### config.mk
export PLATFORM = ihp-sg13g2
export DESIGN_NAME = cool_heat_controller_flat
export DESIGN_NICKNAME = d
export VERILOG_FILES = /design/src/rtl/cool_heat_controller_pkg.sv /design/src/rtl/cool_heat_controller_if.sv /design/src/rtl/cool_heat_controller_dwell_timer.sv /design/src/rtl/cool_heat_controller.sv /design/src/flat_wrapper.sv
export SDC_FILE = /design/constraint.sdc
export NUM_CORES = 1
export LEC_CHECK = 0
export BUFFER_PORTS_ARGS = -buffer_cell sg13g2_buf_2
export CORE_AREA = 22 22 85 88
export DETAILED_ROUTE_END_ITERATION = 7
export DIE_AREA = 0 0 107 110
export GPL_TIMING_DRIVEN = 1
export SYNTH_ARGS = -nofsm -noshare
export SYNTH_HDL_FRONTEND = slang
export SYNTH_SLANG_ARGS = --single-unit
export TNS_END_PERCENT = 1
### constraint.sdc
create_clock -name clk -period 1.25 [get_ports clk]
set_clock_uncertainty 0.1 [all_clocks]
set_input_delay 0.125 -clock clk [delete_from_list [all_inputs] [get_ports clk]]
set_output_delay 0.125 -clock clk [all_outputs]
set_load 0.1 [all_outputs]
### src/rtl/cool_heat_controller_pkg.sv
// Shared types and default settings for the cool/heat climate controller.
package cool_heat_pkg;

   typedef enum logic [1:0] {
      IDLE    = 2'd0,
      HEATING = 2'd1,
      COOLING = 2'd2,
      ST_RSVD = 2'd3
   } state_e;

   localparam logic [7:0] T_HEAT_ON_DEF  = 8'd15;
   localparam logic [7:0] T_HEAT_OFF_DEF = 8'd20;
   localparam logic [7:0] T_COOL_OFF_DEF = 8'd25;
   localparam logic [7:0] T_COOL_ON_DEF  = 8'd35;
   localparam logic [7:0] HOT_DELTA_DEF  = 8'd10;
   localparam logic [3:0] MIN_DWELL_DEF  = 4'd4;

   localparam logic [3:0] OCC_MAX      = 4'd8;
   localparam logic [3:0] OCC_FAN_STEP = 4'd4;

   // Fan steps can add up past the 2-bit range; clamp rather than wrap.
   function automatic logic [1:0] fan_sat(input logic [2:0] steps);
      return (steps > 3'd3) ? 2'd3 : steps[1:0];
   endfunction

endpackage

### src/rtl/cool_heat_controller_if.sv
// Sample input / actuator output bundle of the climate controller.
interface cool_heat_if;
   logic       sample_valid;
   logic [7:0] temperature;
   logic [3:0] occupancy;
   logic       heater_on;
   logic       cooler_on;
   logic [1:0] fan_speed;
   logic [1:0] state;

   modport master (
      output sample_valid, temperature, occupancy,
      input  heater_on, cooler_on, fan_speed, state
   );

   modport slave (
      input  sample_valid, temperature, occupancy,
      output heater_on, cooler_on, fan_speed, state
   );
endinterface

### src/rtl/cool_heat_controller_dwell_timer.sv
// Saturating dwell counter; expired means the coming edge completes MIN_DWELL
// cycles in the current state.
module dwell_timer #(
   parameter logic [3:0] MIN_DWELL = 4'd4
) (
   input  logic clk,
   input  logic rst_n,
   input  logic clear,
   output logic expired
);

   logic [3:0] count_q, count_d;

   always_comb begin
      count_d = count_q;
      if (clear)
         count_d = 4'd0;
      else if (count_q < MIN_DWELL)
         count_d = count_q + 4'd1;
   end

   always_ff @(posedge clk) begin
      if (!rst_n)
         count_q <= 4'd0;
      else
         count_q <= count_d;
   end

   assign expired = ({1'b0, count_q} + 5'd1) >= {1'b0, MIN_DWELL};

endmodule

### src/rtl/cool_heat_controller.sv
// Heater/cooler/fan sequencer with hysteresis and minimum dwell; all outputs
// registered and decoded from the next state.
module cool_heat_controller
   import cool_heat_pkg::*;
#(
   parameter logic [7:0] T_HEAT_ON  = T_HEAT_ON_DEF,
   parameter logic [7:0] T_HEAT_OFF = T_HEAT_OFF_DEF,
   parameter logic [7:0] T_COOL_OFF = T_COOL_OFF_DEF,
   parameter logic [7:0] T_COOL_ON  = T_COOL_ON_DEF,
   parameter logic [7:0] HOT_DELTA  = HOT_DELTA_DEF,
   parameter logic [3:0] MIN_DWELL  = MIN_DWELL_DEF
) (
   input  logic        clk,
   input  logic        rst_n,
   cool_heat_if.slave  bus
);

   // state   | meaning
   // IDLE    | both actuators off, fan off
   // HEATING | heater on, fan 1..2 by occupancy
   // COOLING | cooler on, fan 1..3 by heat excess and occupancy
   // ST_RSVD | unreachable; forced back to IDLE

   localparam logic [8:0] T_HOT = {1'b0, T_COOL_ON} + {1'b0, HOT_DELTA};

   state_e     state_q, state_d;
   logic       heater_q, heater_d;
   logic       cooler_q, cooler_d;
   logic [1:0] fan_q, fan_d;
   logic       dwell_clear;
   logic       dwell_expired;
   logic [3:0] occ_sat;
   logic       occ_step;
   logic       hot_step;

   assign occ_sat  = (bus.occupancy > OCC_MAX) ? OCC_MAX : bus.occupancy;
   assign occ_step = (occ_sat >= OCC_FAN_STEP);
   assign hot_step = ({1'b0, bus.temperature} >= T_HOT);

   dwell_timer #(.MIN_DWELL(MIN_DWELL)) u_dwell (
      .clk     (clk),
      .rst_n   (rst_n),
      .clear   (dwell_clear),
      .expired (dwell_expired)
   );

   always_comb begin
      state_d = state_q;
      unique case (state_q)
         IDLE: begin
            if (bus.sample_valid) begin
               if (bus.temperature < T_HEAT_ON)
                  state_d = HEATING;
               else if (bus.temperature > T_COOL_ON)
                  state_d = COOLING;
            end
         end
         HEATING: begin
            if (bus.sample_valid && (bus.temperature >= T_HEAT_OFF) && dwell_expired)
               state_d = IDLE;
         end
         COOLING: begin
            if (bus.sample_valid && (bus.temperature <= T_COOL_OFF) && dwell_expired)
               state_d = IDLE;
         end
         default: state_d = IDLE;
      endcase
   end

   assign dwell_clear = (state_d != state_q);

   // Fan tracks valid samples only; an invalid cycle leaves the speed as is.
   always_comb begin
      heater_d = (state_d == HEATING);
      cooler_d = (state_d == COOLING);
      fan_d    = fan_q;
      unique case (state_d)
         HEATING: if (bus.sample_valid) fan_d = fan_sat(3'd1 + {2'b00, occ_step});
         COOLING: if (bus.sample_valid) fan_d = fan_sat(3'd1 + {2'b00, hot_step} + {2'b00, occ_step});
         default: fan_d = 2'd0;
      endcase
   end

   always_ff @(posedge clk) begin
      if (!rst_n) begin
         state_q  <= IDLE;
         heater_q <= 1'b0;
         cooler_q <= 1'b0;
         fan_q    <= 2'd0;
      end else begin
         state_q  <= state_d;
         heater_q <= heater_d;
         cooler_q <= cooler_d;
         fan_q    <= fan_d;
      end
   end

   assign bus.state     = state_q;
   assign bus.heater_on = heater_q;
   assign bus.cooler_on = cooler_q;
   assign bus.fan_speed = fan_q;

endmodule

### src/flat_wrapper.sv
// flat-port wrapper written by rule: the top's interface ports become plain ports
module cool_heat_controller_flat import cool_heat_pkg::*;
#(
   parameter logic [7:0] T_HEAT_ON  = T_HEAT_ON_DEF,
   parameter logic [7:0] T_HEAT_OFF = T_HEAT_OFF_DEF,
   parameter logic [7:0] T_COOL_OFF = T_COOL_OFF_DEF,
   parameter logic [7:0] T_COOL_ON  = T_COOL_ON_DEF,
   parameter logic [7:0] HOT_DELTA  = HOT_DELTA_DEF,
   parameter logic [3:0] MIN_DWELL  = MIN_DWELL_DEF
)
  (clk, rst_n, bus_sample_valid, bus_temperature, bus_occupancy, bus_heater_on, bus_cooler_on, bus_fan_speed, bus_state);
  cool_heat_if bus_i ();
  input  logic clk;
  input  logic rst_n;
  input wire logic [$bits(bus_i.sample_valid)-1:0] bus_sample_valid;
  input wire logic [$bits(bus_i.temperature)-1:0] bus_temperature;
  input wire logic [$bits(bus_i.occupancy)-1:0] bus_occupancy;
  output wire logic [$bits(bus_i.heater_on)-1:0] bus_heater_on;
  output wire logic [$bits(bus_i.cooler_on)-1:0] bus_cooler_on;
  output wire logic [$bits(bus_i.fan_speed)-1:0] bus_fan_speed;
  output wire logic [$bits(bus_i.state)-1:0] bus_state;
  assign bus_i.sample_valid = bus_sample_valid;
  assign bus_i.temperature = bus_temperature;
  assign bus_i.occupancy = bus_occupancy;
  assign bus_heater_on = bus_i.heater_on;
  assign bus_cooler_on = bus_i.cooler_on;
  assign bus_fan_speed = bus_i.fan_speed;
  assign bus_state = bus_i.state;
  cool_heat_controller #(.T_HEAT_ON(T_HEAT_ON), .T_HEAT_OFF(T_HEAT_OFF), .T_COOL_OFF(T_COOL_OFF), .T_COOL_ON(T_COOL_ON), .HOT_DELTA(HOT_DELTA), .MIN_DWELL(MIN_DWELL)) u_core (.clk(clk), .rst_n(rst_n), .bus(bus_i));
endmodule
After elaboration in Yosys (flattened, before gate mapping)

Index checks and enable logic that the tools add are counted.

Register bits: 10
Input bits: 15
Output and inout port bits: 6

$lt $le $gt $ge: 11
Equal/unequal tests: 7
Add/subtract/negate cells: 5
Mux-type cells: 12
Reductions and logical operators: 7
Bitwise gates (word level): 1

Operators with widths:

| kind                                                                              | count |
|---|---|
| 2-bit 2-to-1 mux                                                                  | 9 |
| 8-bit by 5-bit >= comparator with 1-bit output (second input constant)            | 1 |
| 8-bit by 6-bit >= comparator with 1-bit output (second input constant)            | 1 |
| 8-bit by 6-bit > comparator with 1-bit output (second input constant)             | 1 |
| 8-bit by 5-bit less-or-equal comparator with 1-bit output (second input constant) | 1 |
| 8-bit by 4-bit < comparator with 1-bit output (second input constant)             | 1 |
| 3-bit by 2-bit > comparator with 1-bit output (second input constant)             | 2 |
| 2-bit case mux with 3 select lines                                                | 1 |
| 4-bit by 1-bit adder with 5-bit output (second input constant)                    | 1 |
| 5-bit by 3-bit >= comparator with 1-bit output (second input constant)            | 1 |
| 1-bit by 1-bit adder with 2-bit output (first input constant)                     | 2 |
| 4-bit by 1-bit adder with 4-bit output (second input constant)                    | 1 |
| 2-bit by 1-bit equality test with 1-bit output (second input constant)            | 2 |
| 2-bit equality test (second input constant)                                       | 2 |
| 4-bit by 3-bit >= comparator with 1-bit output (second input constant)            | 1 |
| 4-bit > comparator (second input constant)                                        | 1 |
| 1-bit logical AND                                                                 | 4 |
| 4-bit by 3-bit < comparator with 1-bit output (second input constant)             | 1 |
| 4-bit 2-to-1 mux                                                                  | 1 |
| 2-bit != test (second input constant)                                             | 2 |
| 2-bit case mux with 2 select lines                                                | 1 |
| 3-bit by 1-bit adder with 3-bit output                                            | 1 |
| 2-bit zero test                                                                   | 1 |
| 2-bit != test                                                                     | 1 |
| 3 further kinds                                                                   | 3 |

Longest topological paths before layout

Gate-level depths: netlist of the first run.

Depth in word-level cells: 8
Depth in mapped cells: 6
Depth with buffers taken out: 6

Modules after synthesis

A second synthesis of the first run with hierarchy kept.

Cell total of the unflattened synthesis: 75
Area, all modules: 1017.9 um^2

Modules (own cells, without submodules):

| module               | times used | area each (um^2) | cells an instance |
|---|---|---|---|
| cool_heat_controller | 1          | 673.1            | 56 |
| dwell_timer          | 1          | 344.7            | 19 |

Worst setup path after synthesis of the first run

OpenSTA, ideal clock, no wires.

Path kind: register to register
Start: register, netlist name u_core.bus.cooler_on
End: register u_core.fan_q[0] (netlist: u_core.bus.fan_speed[0])
Period minus slack after synthesis: 1.504 ns
Arrival: 1.285 ns
Data required time: 1.030 ns
Stages on the path, launching flop included: 7
Setup time: 0.120 ns
Setup slack: -0.254 ns
Path buffers: 0
Cell sequence: dfrbpq_1 nand2b_1 nor4_1 o21ai_1 nand3_1 mux2_1 and4_1

RTL lines:

| item                   | line                       | text |
|---|---|---|
| end signal: assignment | cool_heat_controller.sv:94 | `fan_q <= fan_d;` |
| end: declaration       | cool_heat_controller.sv:29 | `logic [1:0] fan_q, fan_d;` |

Worst setup path in the final report of the first run

Start: register u_core.u_dwell.count_q[1]
End: register u_core.fan_q[0] (netlist: u_core.bus.fan_speed[0])

Cells in the longest elaborated chain, start to end: 8
Elaborated cells on any way between the ends: 13
Those cells by class: add/sub: 1; order compare: 1; eq/ne: 4; mux: 4; reduce/logical: 3

RTL lines:

| item                                                                                         | line                                                   | text |
|---|---|---|
| start: declaration                                                                           | cool_heat_controller_dwell_timer.sv:12                 | `logic [3:0] count_q, count_d;` |
| start signal: assignment                                                                     | cool_heat_controller_dwell_timer.sv:26                 | `count_q <= count_d;` |
| 4-bit by 1-bit adder with 5-bit output *                                                     | cool_heat_controller_dwell_timer.sv:29                 | `assign expired = ({1'b0, count_q} + 5'd1) >= {1'b0, MIN_DWELL};` |
| 5-bit by 3-bit >= comparator with 1-bit output *                                             | cool_heat_controller_dwell_timer.sv:29                 |  |
| 1-bit logical AND, on equally long branches                                                  | cool_heat_controller.sv:63, cool_heat_controller.sv:59 |  |
| 2-bit 2-to-1 mux, on equally long branches                                                   | cool_heat_controller.sv:63, cool_heat_controller.sv:59 |  |
| 2-bit case mux with 3 select lines *                                                         | cool_heat_controller.sv:49                             | `unique case (state_q)` |
| 2-bit by 1-bit equality test with 1-bit output / 2-bit equality test (equally long branches) | cool_heat_controller.sv:77                             | `unique case (state_d)` |
| 2-bit != test (no line)                                                                      | -                                                      |  |
| 2-bit AND reduction (no line)                                                                | -                                                      |  |

Every way passes the cells marked *; elsewhere a longest branch is shown, timed or not.
A chain may end at the register's enable or synchronous reset.

==> results of run 1 <==
==> cell type report <==
type                    count  area (um2)  share of cell area (%)
clock buffers               4        34.5                    2.53
inverters                   3        16.3                    1.20
multi-input cells          63         624                    45.7
flip-flops and latches      8         401                    29.4
tie cells                   8        58.1                    4.26
repair buffers             27         230                    16.9
==> layer usage <==
| layer | vias up | wire (um) | global-route usage (%) |
|---|---|---|---|
| Metal5 | - | 0 | 0 |
| Metal4 | 0 | 47 | 0 |
| Metal3 | 14 | 862 | 4.11 |
| Metal2 | 260 | 1320 | 7.80 |
| Metal1 | 335 | - | - |
==> per-stage QoR <==
| stage | setup TNS, ns | hold slack (ns) | setup WS, ns | power, mW |
|---|---|---|---|---|
| 6_report | -0.0204 | 0.0388 | -0.0204 | 0.637 |
| 5_1_grt | -0.474 | 0.0352 | -0.115 | 0.664 |
| 4_1_cts | -0.00280 | 0.0350 | -0.00280 | 0.638 |
| 3_5_place_dp | -0.0140 | 0.195 | -0.0140 | 0.523 |
| 3_3_place_gp | 0 | 0.182 | 0.0270 | 0.520 |
| 2_1_floorplan | -0.0310 | 0.112 | -0.0310 | 0.478 |
==> path summary, 6_finish.rpt <==
| check | end | slack, ns |
|---|---|---|
| worst max-delay path | u_core.bus.fan_speed[0] | -0.02 |
| worst min register to register | u_core.u_dwell.count_q[3] | 0.20 |
| worst min-delay path | u_core.bus.fan_speed[1] | 0.04 |
| worst max register to register | u_core.bus.fan_speed[0] | -0.02 |
==> power by group <==
group          internal, mW  total [mW]  switching, mW
Sequential            0.368       0.375        0.00639
Combinational        0.0535       0.150         0.0967
Clock                0.0564       0.112         0.0556
Total                 0.478       0.637          0.159
==> worst max-delay path, stage by stage (launching register included) <==
cell,delay [ns]
dfrbpq_2,0.20
and2_1,0.10
o21ai_1,0.14
o21ai_1,0.17
nand3_1,0.14
mux2_1,0.16
and4_1,0.13
==> synthesized netlist by cell type <==
| library cell | count |
|---|---|
| nand2_1 | 8 |
| nand3_1 | 1 |
| tiehi | 1 |
| xor2_1 | 1 |
| or2_1 | 3 |
| and4_1 | 3 |
| a21o_1 | 2 |
| nor4_1 | 1 |
| or3_1 | 2 |
| xnor2_1 | 2 |
| nor3_1 | 1 |
| dfrbpq_1 | 8 |
| buf_1 | 2 |
| or2_2 | 1 |
| a21oi_1 | 9 |
| nand2b_1 | 2 |
| inv_1 | 3 |
| nor3_2 | 1 |
| o21ai_1 | 11 |
| nor2b_1 | 2 |
| nor2_1 | 9 |
| mux2_1 | 1 |
| nand4_1 | 1 |
| and2_1 | 2 |
==> what timing repair did <==
action / 4_1_cts / 5_1_grt
pin swaps: 4 / 6
endpoints found under the setup margin: 1 / 6
gates resized for setup: 1 / 3
setup buffers: 1 / 3
==> state kept, by name (all words and copies together), names as in the netlist <==
register	cells
u_core.bus.cooler_on	1
u_core.bus.fan_speed	2
u_core.bus.heater_on	1
u_core.u_dwell.count_q	4
==> logic make-up after synthesis <==
family / after synthesis
AO/OA/AOI/OAI: 22
multiplexers: 1
XOR/XNOR: 3
buffers and inverters: 5
other: 1
AND/OR/NAND/NOR: 37
flip-flops: 8
==> metrics.md, run 1 <==
| Metric | Value |
|---|---|
| Overall Global Routing Usage | under 10% |
| DR pass1 iterations | 4 |
| Sequential share of the synthesized area | 37.7% |
| Design Area, Final | 1360 um2 |
| Fill cells | around 280 |
| Area contributors post-synth | dfrbpq_1 (38%), o21ai_1 (9.6%), a21oi_1 (7.9%) |
| Die Area | 11800 um2 |
| Ports | 21 |
| # hold bufs at CTS | 0 |
| Setup violations, final | 1 |
| Inst Count DP | about 110 |
| Post-synth top area cell | dfrbpq_1 |
| Most frequent cells in the layout | buf_2 (22), o21ai_1 (11), nor2_1 (9), a21oi_1 (9), buf_1 (9) |
| Vias in the first global route | roughly 630 |
| Avg Vias per Cell | 5.39 |
| Xor/xnor share of the synthesized area | under 10% |
| Commonest non-fill, non-tap cell in the layout | buf_2 |
| Crit Path Class | reg2reg |
| Clk sink count | 8 |
| Mapped Cells | between 70 and 80 |
| Hold Path Depth | 3 |
| Hold_sp | rst_n |
| Initial antenna violation count | 0 |
| Total core area | approximately 4000 um2 |
| First-pass GRT wire length | ~3700 um |
| Failing checks | negative setup slack |
| DR iter-0 viols | 54 |
| Syn avg cell area | 13.5 um2 |
| Fmax | 787 MHz |
| Min Tclk post-route | roughly 1.3 ns |
| Layout Nets | 129 |
| Post-DRT Antenna Nets | 0 |
| Max-slew violations | 0 |
| Post-Route Utilization | 33.8% |
| Largest net degree at the start of global routing | 9 |
| Htree depth | 1 |
| Post-DP Area | 1300 um2 |
| Share of post-route cells with drive strength above 1 | 27.4% |
| Wire per inst | about 20 um |
| Compound-Gate Fraction of Synth Area | 19.9% |
| R2r worst-path depth | 6 |
| Post-DP HPWL | about 1900 um |
| Antenna Cells | 0 |
| Main combinational cell family by area after synthesis | simple AND/OR/NAND/NOR gates |
| Clock Latency Late Sink | about 0.15 ns |
| Period Utilization, post-route | 102% |
| Die height | 110 um |
| Tapcell Cnt | 0 |
| Setup crit start kind | flop |
| Crit path DAT | roughly 1.2 ns |
| Seq cells post-synth | 8 |
| Max clock buf depth | 2 |
| Max Cap Viol | 0 |
| CTS Buf Count | 3 |
| Via count | around 610 |
| CTS tree | done |
| Relative slew slack | about nine tenths |
| Area share of the largest cell type after synthesis | a little under two fifths |
| Status | finished with violations |
| Non-Filler Instances | ~110 |
| Synth warnings | 1 |
| P_leak | approximately 170 nW |
| Setup crit start | u_core.u_dwell.count_q[1] |
| IO buf count | 18 |
| Area grow syn2layout | 31.2% |
| RePlAce Congestion | 0.485 |
| Overflow after GRT | 0 |
| Post-synthesis mux area share | around 1.7% |
| Root Driver | buf_2 |
| Worst Tran Pin Value | around 0.24 ns |
| Worst VDD drop | slightly above 0.004 V |
| CP max FO | 4 |
| Total wire length | between 2000 and 2500 um |
| Hold Crit Class | in2reg |
| Worst EP required | between 1 and 1.5 ns |
| Max-fanout violation count | 0 |
| DRC viols | 0 |
| Simple-gate share of the synthesized area | around 33% |
| Yosys cell types | 24 |
| Power density over cell area | 467 nW/um2 |
| CP endpoint kind | flop |
| Synthesized area | between 1000 and 1500 um2 |
| Initial Utilization | about a quarter |
| FF-to-FF Start | u_core.u_dwell.count_q[1] |
| Final number of hold-violating endpoints | 0 |
| Clk slew on worst S/H paths | roughly 0.050 ns |
| Unrepaired setup endpoints after global routing | true |
| Row cnt | 17 |
| PnR worst setup slack | -0.0204 ns |
| DIE WIDTH | 107 um |
Note: power is estimated with default switching activity, not from simulation.
==> run 2: changes to the inputs <==
Settings changed: ABC_AREA set to 1.
==> run 2 against run 1 <==
Effect of this change:
- the run now ends clean
- clock power is 14% lower
- global-route usage fell by 0.28 points
- final area shrank 4.4%
- combinational power decreased by 3%
- largest power group unchanged
- highest routed layer is now Metal3
==> metrics.md, run 2 <==
| Metric | Value |
|---|---|
| Status | completed |
| Share of post-route cells with drive strength above 1 | 29.6% (+2.1 points) |
| Post-synth top cells | nand2_1 (25), nor2_1 (17), dfrbpq_1 (8) |
| DRC viols | 0 (unchanged) |
| Post-DP HPWL | 1730 um (-8.7%) |
| Antenna Cells | 0 (unchanged) |
| Max-fanout violation count | 0 (unchanged) |
| Worst EP required | 1.17 ns (about the same) |
| CP endpoint kind | flop |
| Seq cells post-synth | 8 (unchanged) |
| Overall Global Routing Usage | 2.60% (-0.28 points) |
| Crit Path Class | reg2reg |
| Period Utilization, post-route | 88.0% (-14 points) |
| Max-slew violations | 0 (unchanged) |
| Compound-Gate Fraction of Synth Area | 3.04% (-17 points) |
| Power density over cell area | 473 nW/um2 (+1.4%) |
| Yosys cell types | 23 (-4.2%) |
| Mapped Cells | 89 (+16%) |
| Inst Count DP | 112 (+5.7%) |
| Die Area | 11800 um2 (unchanged) |
| Setup crit start | u_core.u_dwell.count_q[3] |
| Area contributors post-synth | dfrbpq_1 (36%), nand2_1 (17%), nor2_1 (11%) |
| Relative slew slack | 90.3% (-0.23 points) |
| Setup TNS | 0 ns (+0.0204 ns) |
| Main combinational cell family by area after synthesis | simple AND/OR/NAND/NOR gates |
| Setup violations, final | 0 (-1) |
| Vias in the first global route | 574 (-8.7%) |
| Post-synthesis mux area share | 0% (-1.7 points) |
| CP endpoint | u_core.u_dwell.count_q[3] |
| Commonest non-fill, non-tap cell in the layout | nand2_1 |
| Via count | 542 (-11%) |
| Area grow syn2layout | 21.5% |
| First-pass GRT wire length | 3260 um (-11%) |
| Final number of hold-violating endpoints | 0 (unchanged) |
| Area share of the largest cell type after synthesis | 36.5% (-1.2 points) |
| Total wire length | 1950 um (-13%) |
| Most frequent cells in the layout | nand2_1 (24), buf_2 (21), nor2_1 (17) |
| Synth warnings | 1 (unchanged) |
| Max Cap Viol | 0 (unchanged) |
| Tapcell Cnt | 0 (unchanged) |
| Max clock buf depth | 2 (unchanged) |
| Htree depth | 1 (unchanged) |
| Largest register FFs | 4 (unchanged) |
| CP max FO | 4 (unchanged) |
| Clock Latency Late Sink | 0.15 ns (about the same) |
| Clk slew on worst S/H paths | 0.05 ns (about the same) |
| Initial antenna violation count | 0 (unchanged) |
| Sw Share | 25.3% (+0.40 points) |
| Design Area, Final | 1300 um2 (-4.4%) |
| Simple-gate share of the synthesized area | 50.7% (+18 points) |
| Most frequent cell after synthesis | nand2_1 |
| Wire per inst | 17.0 um (-14%) |
| Pint | 0.461 mW (-3.6%) |
| FF-to-FF setup slack | 0.15 ns (+0.17 ns) |
| Syn avg cell area | 12.1 um2 (-11%) |
| DR iter-0 viols | 37 (-31%) |
| IO buf count | 18 (unchanged) |
| Layout Nets | 132 (+2.3%) |
| PnR worst setup slack | 0.150 ns (+0.170 ns) |
| Logic gate share of total power | 23.5% (about the same) |
| Worst VDD drop | 0.00347 V (-14%) |
| Die height | 110 um (unchanged) |
| Synthesized area | 1070 um2 (+3.3%) |
| CTS Buf Count | 3 (unchanged) |
| P_leak | 175 nW (+3.0%) |
| Post-DRT Antenna Nets | 0 (unchanged) |
| Metal3 wire len | 706 um (-18%) |
| Sequential share of the synthesized area | 36.5% (-1.2 points) |
| FF-to-FF Start | u_core.u_dwell.count_q[3] |
| Worst Tran Pin Value | 0.243 ns (+0.00575 ns) |
| Top reg by flops | u_core.u_dwell.count_q |
| Min Tclk post-route | 1.10 ns (-0.170 ns) |
| Xor/xnor share of the synthesized area | 2.70% (-1.5 points) |
| Clk sink count | 8 (unchanged) |
| Wire length on Metal2 | 1240 um (-6.0%) |
| Row cnt | 17 (unchanged) |
| Unrepaired setup endpoints after global routing | false |
| CTS tree | done |
| Worst reg2reg path endpoint | u_core.u_dwell.count_q[3] |
| Sw power | 0.156 mW (-1.5%) |
| Synth Flop Type | dfrbpq_1 |
| Dpl ws | 0.140 ns (+0.154 ns) |
| Non-Filler Instances | 115 (+1.8%) |
| Avg Vias per Cell | 4.71 (-13%) |
| Fmax | 909 MHz (+15%) |
| Root Driver | buf_2 |
| Setup crit start kind | flop |
| Metal4 WL | 0 um (-100%) |
| Crit path DAT | 1.02 ns (-0.19 ns) |
| Largest net degree at the start of global routing | 6 (-3) |
| Post-synth top area cell | dfrbpq_1 |
| Hold Crit Class | in2reg |
| DIE WIDTH | 107 um (unchanged) |
| Post-DP Area | 1270 um2 (-1.8%) |
| Initial Utilization | 26.6% (+0.85 points) |
| DR pass1 iterations | 4 (unchanged) |
| Flop pwr share | 60.9% (+2.1 points) |
| Ports | 21 (unchanged) |
| Total core area | 4040 um2 (unchanged) |
| R2r worst-path depth | 7 (+1) |
| RePlAce Congestion | 0.476 (-1.7%) |
| Overflow after GRT | 0 (unchanged) |
| Clock share of power | 15.6% (-2.0 points) |
## run 2: repair_timing
item | 4_1_cts | 5_1_grt
gates resized for setup | 0 | 1
hold buffers | 0 | 0
endpoints found under the hold margin | 0 | 0
setup buffers | 0 | 0
setup endpoints to repair | 0 | 1
## run 2: cell type report
cell class | count | area [um2]
Timing Repair Buffer | 18 | 163
Sequential cell | 8 | 392
Clock buffer | 3 | 27.2
Tie cell | 8 | 58.1
Inverter | 8 | 54.4
Multi-Input combinational cell | 70 | 610
Fill cell | 278 | 2740
## run 2: kinds of logic (layout without fill, tap and decap cells)
family	after synthesis	count (layout)
compound gates	3	3
xor+xnor	2	2
buf+inv	10	29
flops	8	8
other cells	1	8
simple gates	65	65
## run 2: layer usage
| metal | track usage (%) | share of wire (%) |
|---|---|---|
| Metal2 | 7.48 | 64 |
| Metal3 | 3.38 | 36 |
| Metal4 | 0 | 0 |
| Metal5 | 0 | 0 |
## run 2: through the flow
step	hold WS, ns	total power, mW	utilization, %
global route	0.0475	0.647	32.3
floorplan	0.111	0.486	-
detailed placement	0.193	0.525	31.5
CTS	0.0521	0.621	32.2
global placement	0.187	0.523	31.5
finish	0.0531	0.617	32.3
## run 2: worst min-delay path by stage
stage	cells after the start	slack, ns	startpoint	end
global route	2	0.05	rst_n	u_core.bus.heater_on
CTS	2	0.05	rst_n	u_core.bus.heater_on
floorplan	2	0.11	rst_n	u_core.bus.fan_speed[0]
global placement	2	0.19	u_core.u_dwell.count_q[3]	u_core.u_dwell.count_q[3]
finish	3	0.05	rst_n	u_core.bus.fan_speed[1]
detailed placement	2	0.19	u_core.u_dwell.count_q[2]	u_core.u_dwell.count_q[2]
## run 2: worst max-delay path, cell delays in order, from the launching register on
cell and delay, ns:
dfrbpq_1 0.19, nor2_2 0.10, a21oi_2 0.08, nand2_1 0.06, nand2_2 0.07, nand3_1 0.05, nand4_1 0.22, nor2_1 0.10
## run 2: power by group through the flow
stage                     logic, mW  clock network [mW]  registers [mW]
after floorplan              0.0709                   0           0.415
after global placement        0.143                   0           0.380
after detailed placement      0.145                   0           0.381
after CTS                     0.145               0.100           0.376
after global routing          0.159               0.112           0.376
final                         0.145              0.0966           0.376
==> run 3: changes to the inputs <==
Settings changed: CTS_CLUSTER_DIAMETER set to 60, REMOVE_ABC_BUFFERS set to 1.
==> run 3 against run 2 <==
Effect of this change:
- register-to-register slack better by 0.02 ns
- non-clock buffer count did not move
- via count increased by 1.5%
==> metrics.md, run 3 (synthesis results as in run 2) <==
| Metric | Value |
|---|---|
| Overflow after GRT | 0 (unchanged) |
| Post-DP HPWL | 1710 um (-1.2%) |
| Layout Nets | 132 (unchanged) |
| Setup Fix Bufs, Post-CTS | 0 (unchanged) |
| Worst Tran Pin Value | 0.219 ns (-0.0237 ns) |
| First-pass GRT wire length | 3330 um (+2.2%) |
| Hold Crit Class | in2reg |
| Unrepaired setup endpoints after global routing | false |
| Pint | 0.460 mW (-0.14%) |
| Fmax | 929 MHz (+2.2%) |
| Post-DRT Antenna Nets | 0 (unchanged) |
| Crit path DAT | 1.00 ns (-0.02 ns) |
| Wire per inst | 16.9 um (-0.21%) |
| Power density over cell area | 476 nW/um2 (+0.60%) |
| DIE WIDTH | 107 um (unchanged) |
| Largest register FFs | 4 (unchanged) |
| Commonest non-fill, non-tap cell in the layout | nand2_1 |
| Crit Path Class | reg2reg |
| Max clock buf depth | 2 (unchanged) |
| Total wire length | 1950 um (-0.21%) |
| Setup violations, final | 0 (unchanged) |
| Logic gate share of total power | 23.2% (-0.3 points) |
| Crit-path max cell delay | 0.20 ns (-0.02 ns) |
| Relative slew slack | 91.3% (+0.95 points) |
| Worst EP required | 1.17 ns (about the same) |
| DRC viols | 0 (unchanged) |
| DR pass1 iterations | 4 (unchanged) |
| P_leak | 172 nW (-2.1%) |
| Clock share of power | 16.2% (+0.6 points) |
| Tapcell Cnt | 0 (unchanged) |
| Sw Share | 25.7% (+0.35 points) |
| CP top delay family | simple AND/OR/NAND/NOR gates |
| CP endpoint kind | flop |
| Via count | 550 (+1.5%) |
| Ports | 21 (unchanged) |
| Total core area | 4040 um2 (unchanged) |
| Share of post-route cells with drive strength above 1 | 28.7% (-0.87 points) |
| Initial antenna violation count | 0 (unchanged) |
| Status | completed |
| Row cnt | 17 (unchanged) |
| Metal4 WL | 33 um (+33 um) |
| Worst VDD drop | 0.00509 V (+47%) |
| PnR worst setup slack | 0.173 ns (+0.0232 ns) |
| Setup TNS | 0 ns (unchanged) |
| Most frequent cells in the layout | nand2_1 (25), buf_2 (21), nor2_1 (17) |
| Setup crit start kind | flop |
| Inst Count DP | 112 (unchanged) |
| Crit-path slowest cell | nand4_1 |
| IO buf count | 18 (unchanged) |
| Post-Route Utilization | 32.2% (-0.090 points) |
| Antenna Cells | 0 (unchanged) |
| Htree depth | 1 (unchanged) |
| DR iter-0 viols | 37 (unchanged) |
| CP max FO | 4 (unchanged) |
| Die Area | 11800 um2 (unchanged) |
| Max Cap Viol | 0 (unchanged) |
| Dpl ws | 0.144 ns (+0.00485 ns) |
| Clk sink count | 8 (unchanged) |
| RePlAce Congestion | 0.482 (+1.2%) |
| Vias in the first global route | 576 (+0.35%) |
| Avg Vias per Cell | 4.78 (+1.5%) |
| Max-fanout violation count | 0 (unchanged) |
| Max-slew violations | 0 (unchanged) |
| Root Driver | buf_2 |
| Final number of hold-violating endpoints | 0 (unchanged) |
| Overall Global Routing Usage | 2.64% (+0.045 points) |
| Initial Utilization | 26.6% (unchanged) |
| WHS | 0.0560 ns (+0.00283 ns) |
| Wire length on Metal2 | 1150 um (-7.2%) |
| Die height | 110 um (unchanged) |
| CTS Buf Count | 3 (unchanged) |
| Crit path cell chain | nor2_2 > a21oi_2 > nand2_1 > nand2_2 > nand3_1 > nand4_1 > nor2_1 |
| Period Utilization, post-route | 86.2% (-1.9 points) |
| Largest net degree at the start of global routing | 6 (unchanged) |
| # hold bufs at CTS | 0 (unchanged) |
| Post-cts gate resize count | 0 (unchanged) |
| Flop pwr share | 60.6% (-0.3 points) |
| Area grow syn2layout | 21.1% |
| Metal3 wire len | 759 um (+7.5%) |
| Non-Filler Instances | 115 (unchanged) |
| WP buf/inv | 0 (unchanged) |
| Sw power | 0.159 mW (+1.7%) |
| Min Tclk post-route | 1.08 ns (-0.0232 ns) |
| Clock Latency Late Sink | 0.15 ns (about the same) |
| CTS tree | done |
| Clk slew on worst S/H paths | 0.05 ns (about the same) |
| Top reg by flops | u_core.u_dwell.count_q |
run 3: cell count changes in the layout (fill, tap and decap cells not counted):
cell / before / now
nand2_1: 24 / 25
nand2_2: 4 / 3
run 3: power by group through the flow:
stage	combinational, mW	clock (mW)	sequential, mW
4_1_cts	0.145	0.106	0.376
3_5_place_dp	0.145	0	0.381
2_1_floorplan	0.0585	0	0.427
6_report	0.144	0.100	0.376
5_1_grt	0.159	0.115	0.377
3_3_place_gp	0.143	0	0.380
run 3: per-stage QoR:
| step | total power [mW] | cell area [um2] |
|---|---|---|
| 2_1_floorplan | 0.485 | 1110 |
| 3_3_place_gp | 0.523 | 1270 |
| 3_5_place_dp | 0.525 | 1270 |
| 4_1_cts | 0.627 | 1300 |
| 5_1_grt | 0.650 | 1300 |
| 6_report | 0.619 | 1300 |
run 3: final timing paths:
kind | startpoint | end | slack (ns) | cells after the start
worst min register to register | u_core.u_dwell.count_q[2] | u_core.u_dwell.count_q[2] | 0.21 | 2
worst min-delay path | rst_n | u_core.bus.fan_speed[1] | 0.06 | 3
worst max register to register | u_core.u_dwell.count_q[3] | u_core.u_dwell.count_q[2] | 0.17 | 7
worst max-delay path | u_core.u_dwell.count_q[3] | u_core.u_dwell.count_q[2] | 0.17 | 7
run 3: layout make-up:
class / count / area, um2
clock buffers: 3 / 27.2
fillers: 295 / 2740
inverters: 8 / 54.4
multi-input cells: 70 / 606
flip-flops and latches: 8 / 392
tie cells: 8 / 58.1
repair buffers: 18 / 163
run 3: worst min-delay path, stage by stage:
cell,delay [ns]
buf_2,0.08
nand2_1,0.05
nor2_1,0.03
run 3: metal layers:
| metal | GRT usage, % | share of wire, % | vias up |
|---|---|---|---|
| Metal5 | 0 | 0 | - |
| Metal4 | 0 | 1.7 | 0 |
| Metal3 | 3.54 | 39 | 8 |
| Metal2 | 7.48 | 59 | 218 |
| Metal1 | - | - | 324 |
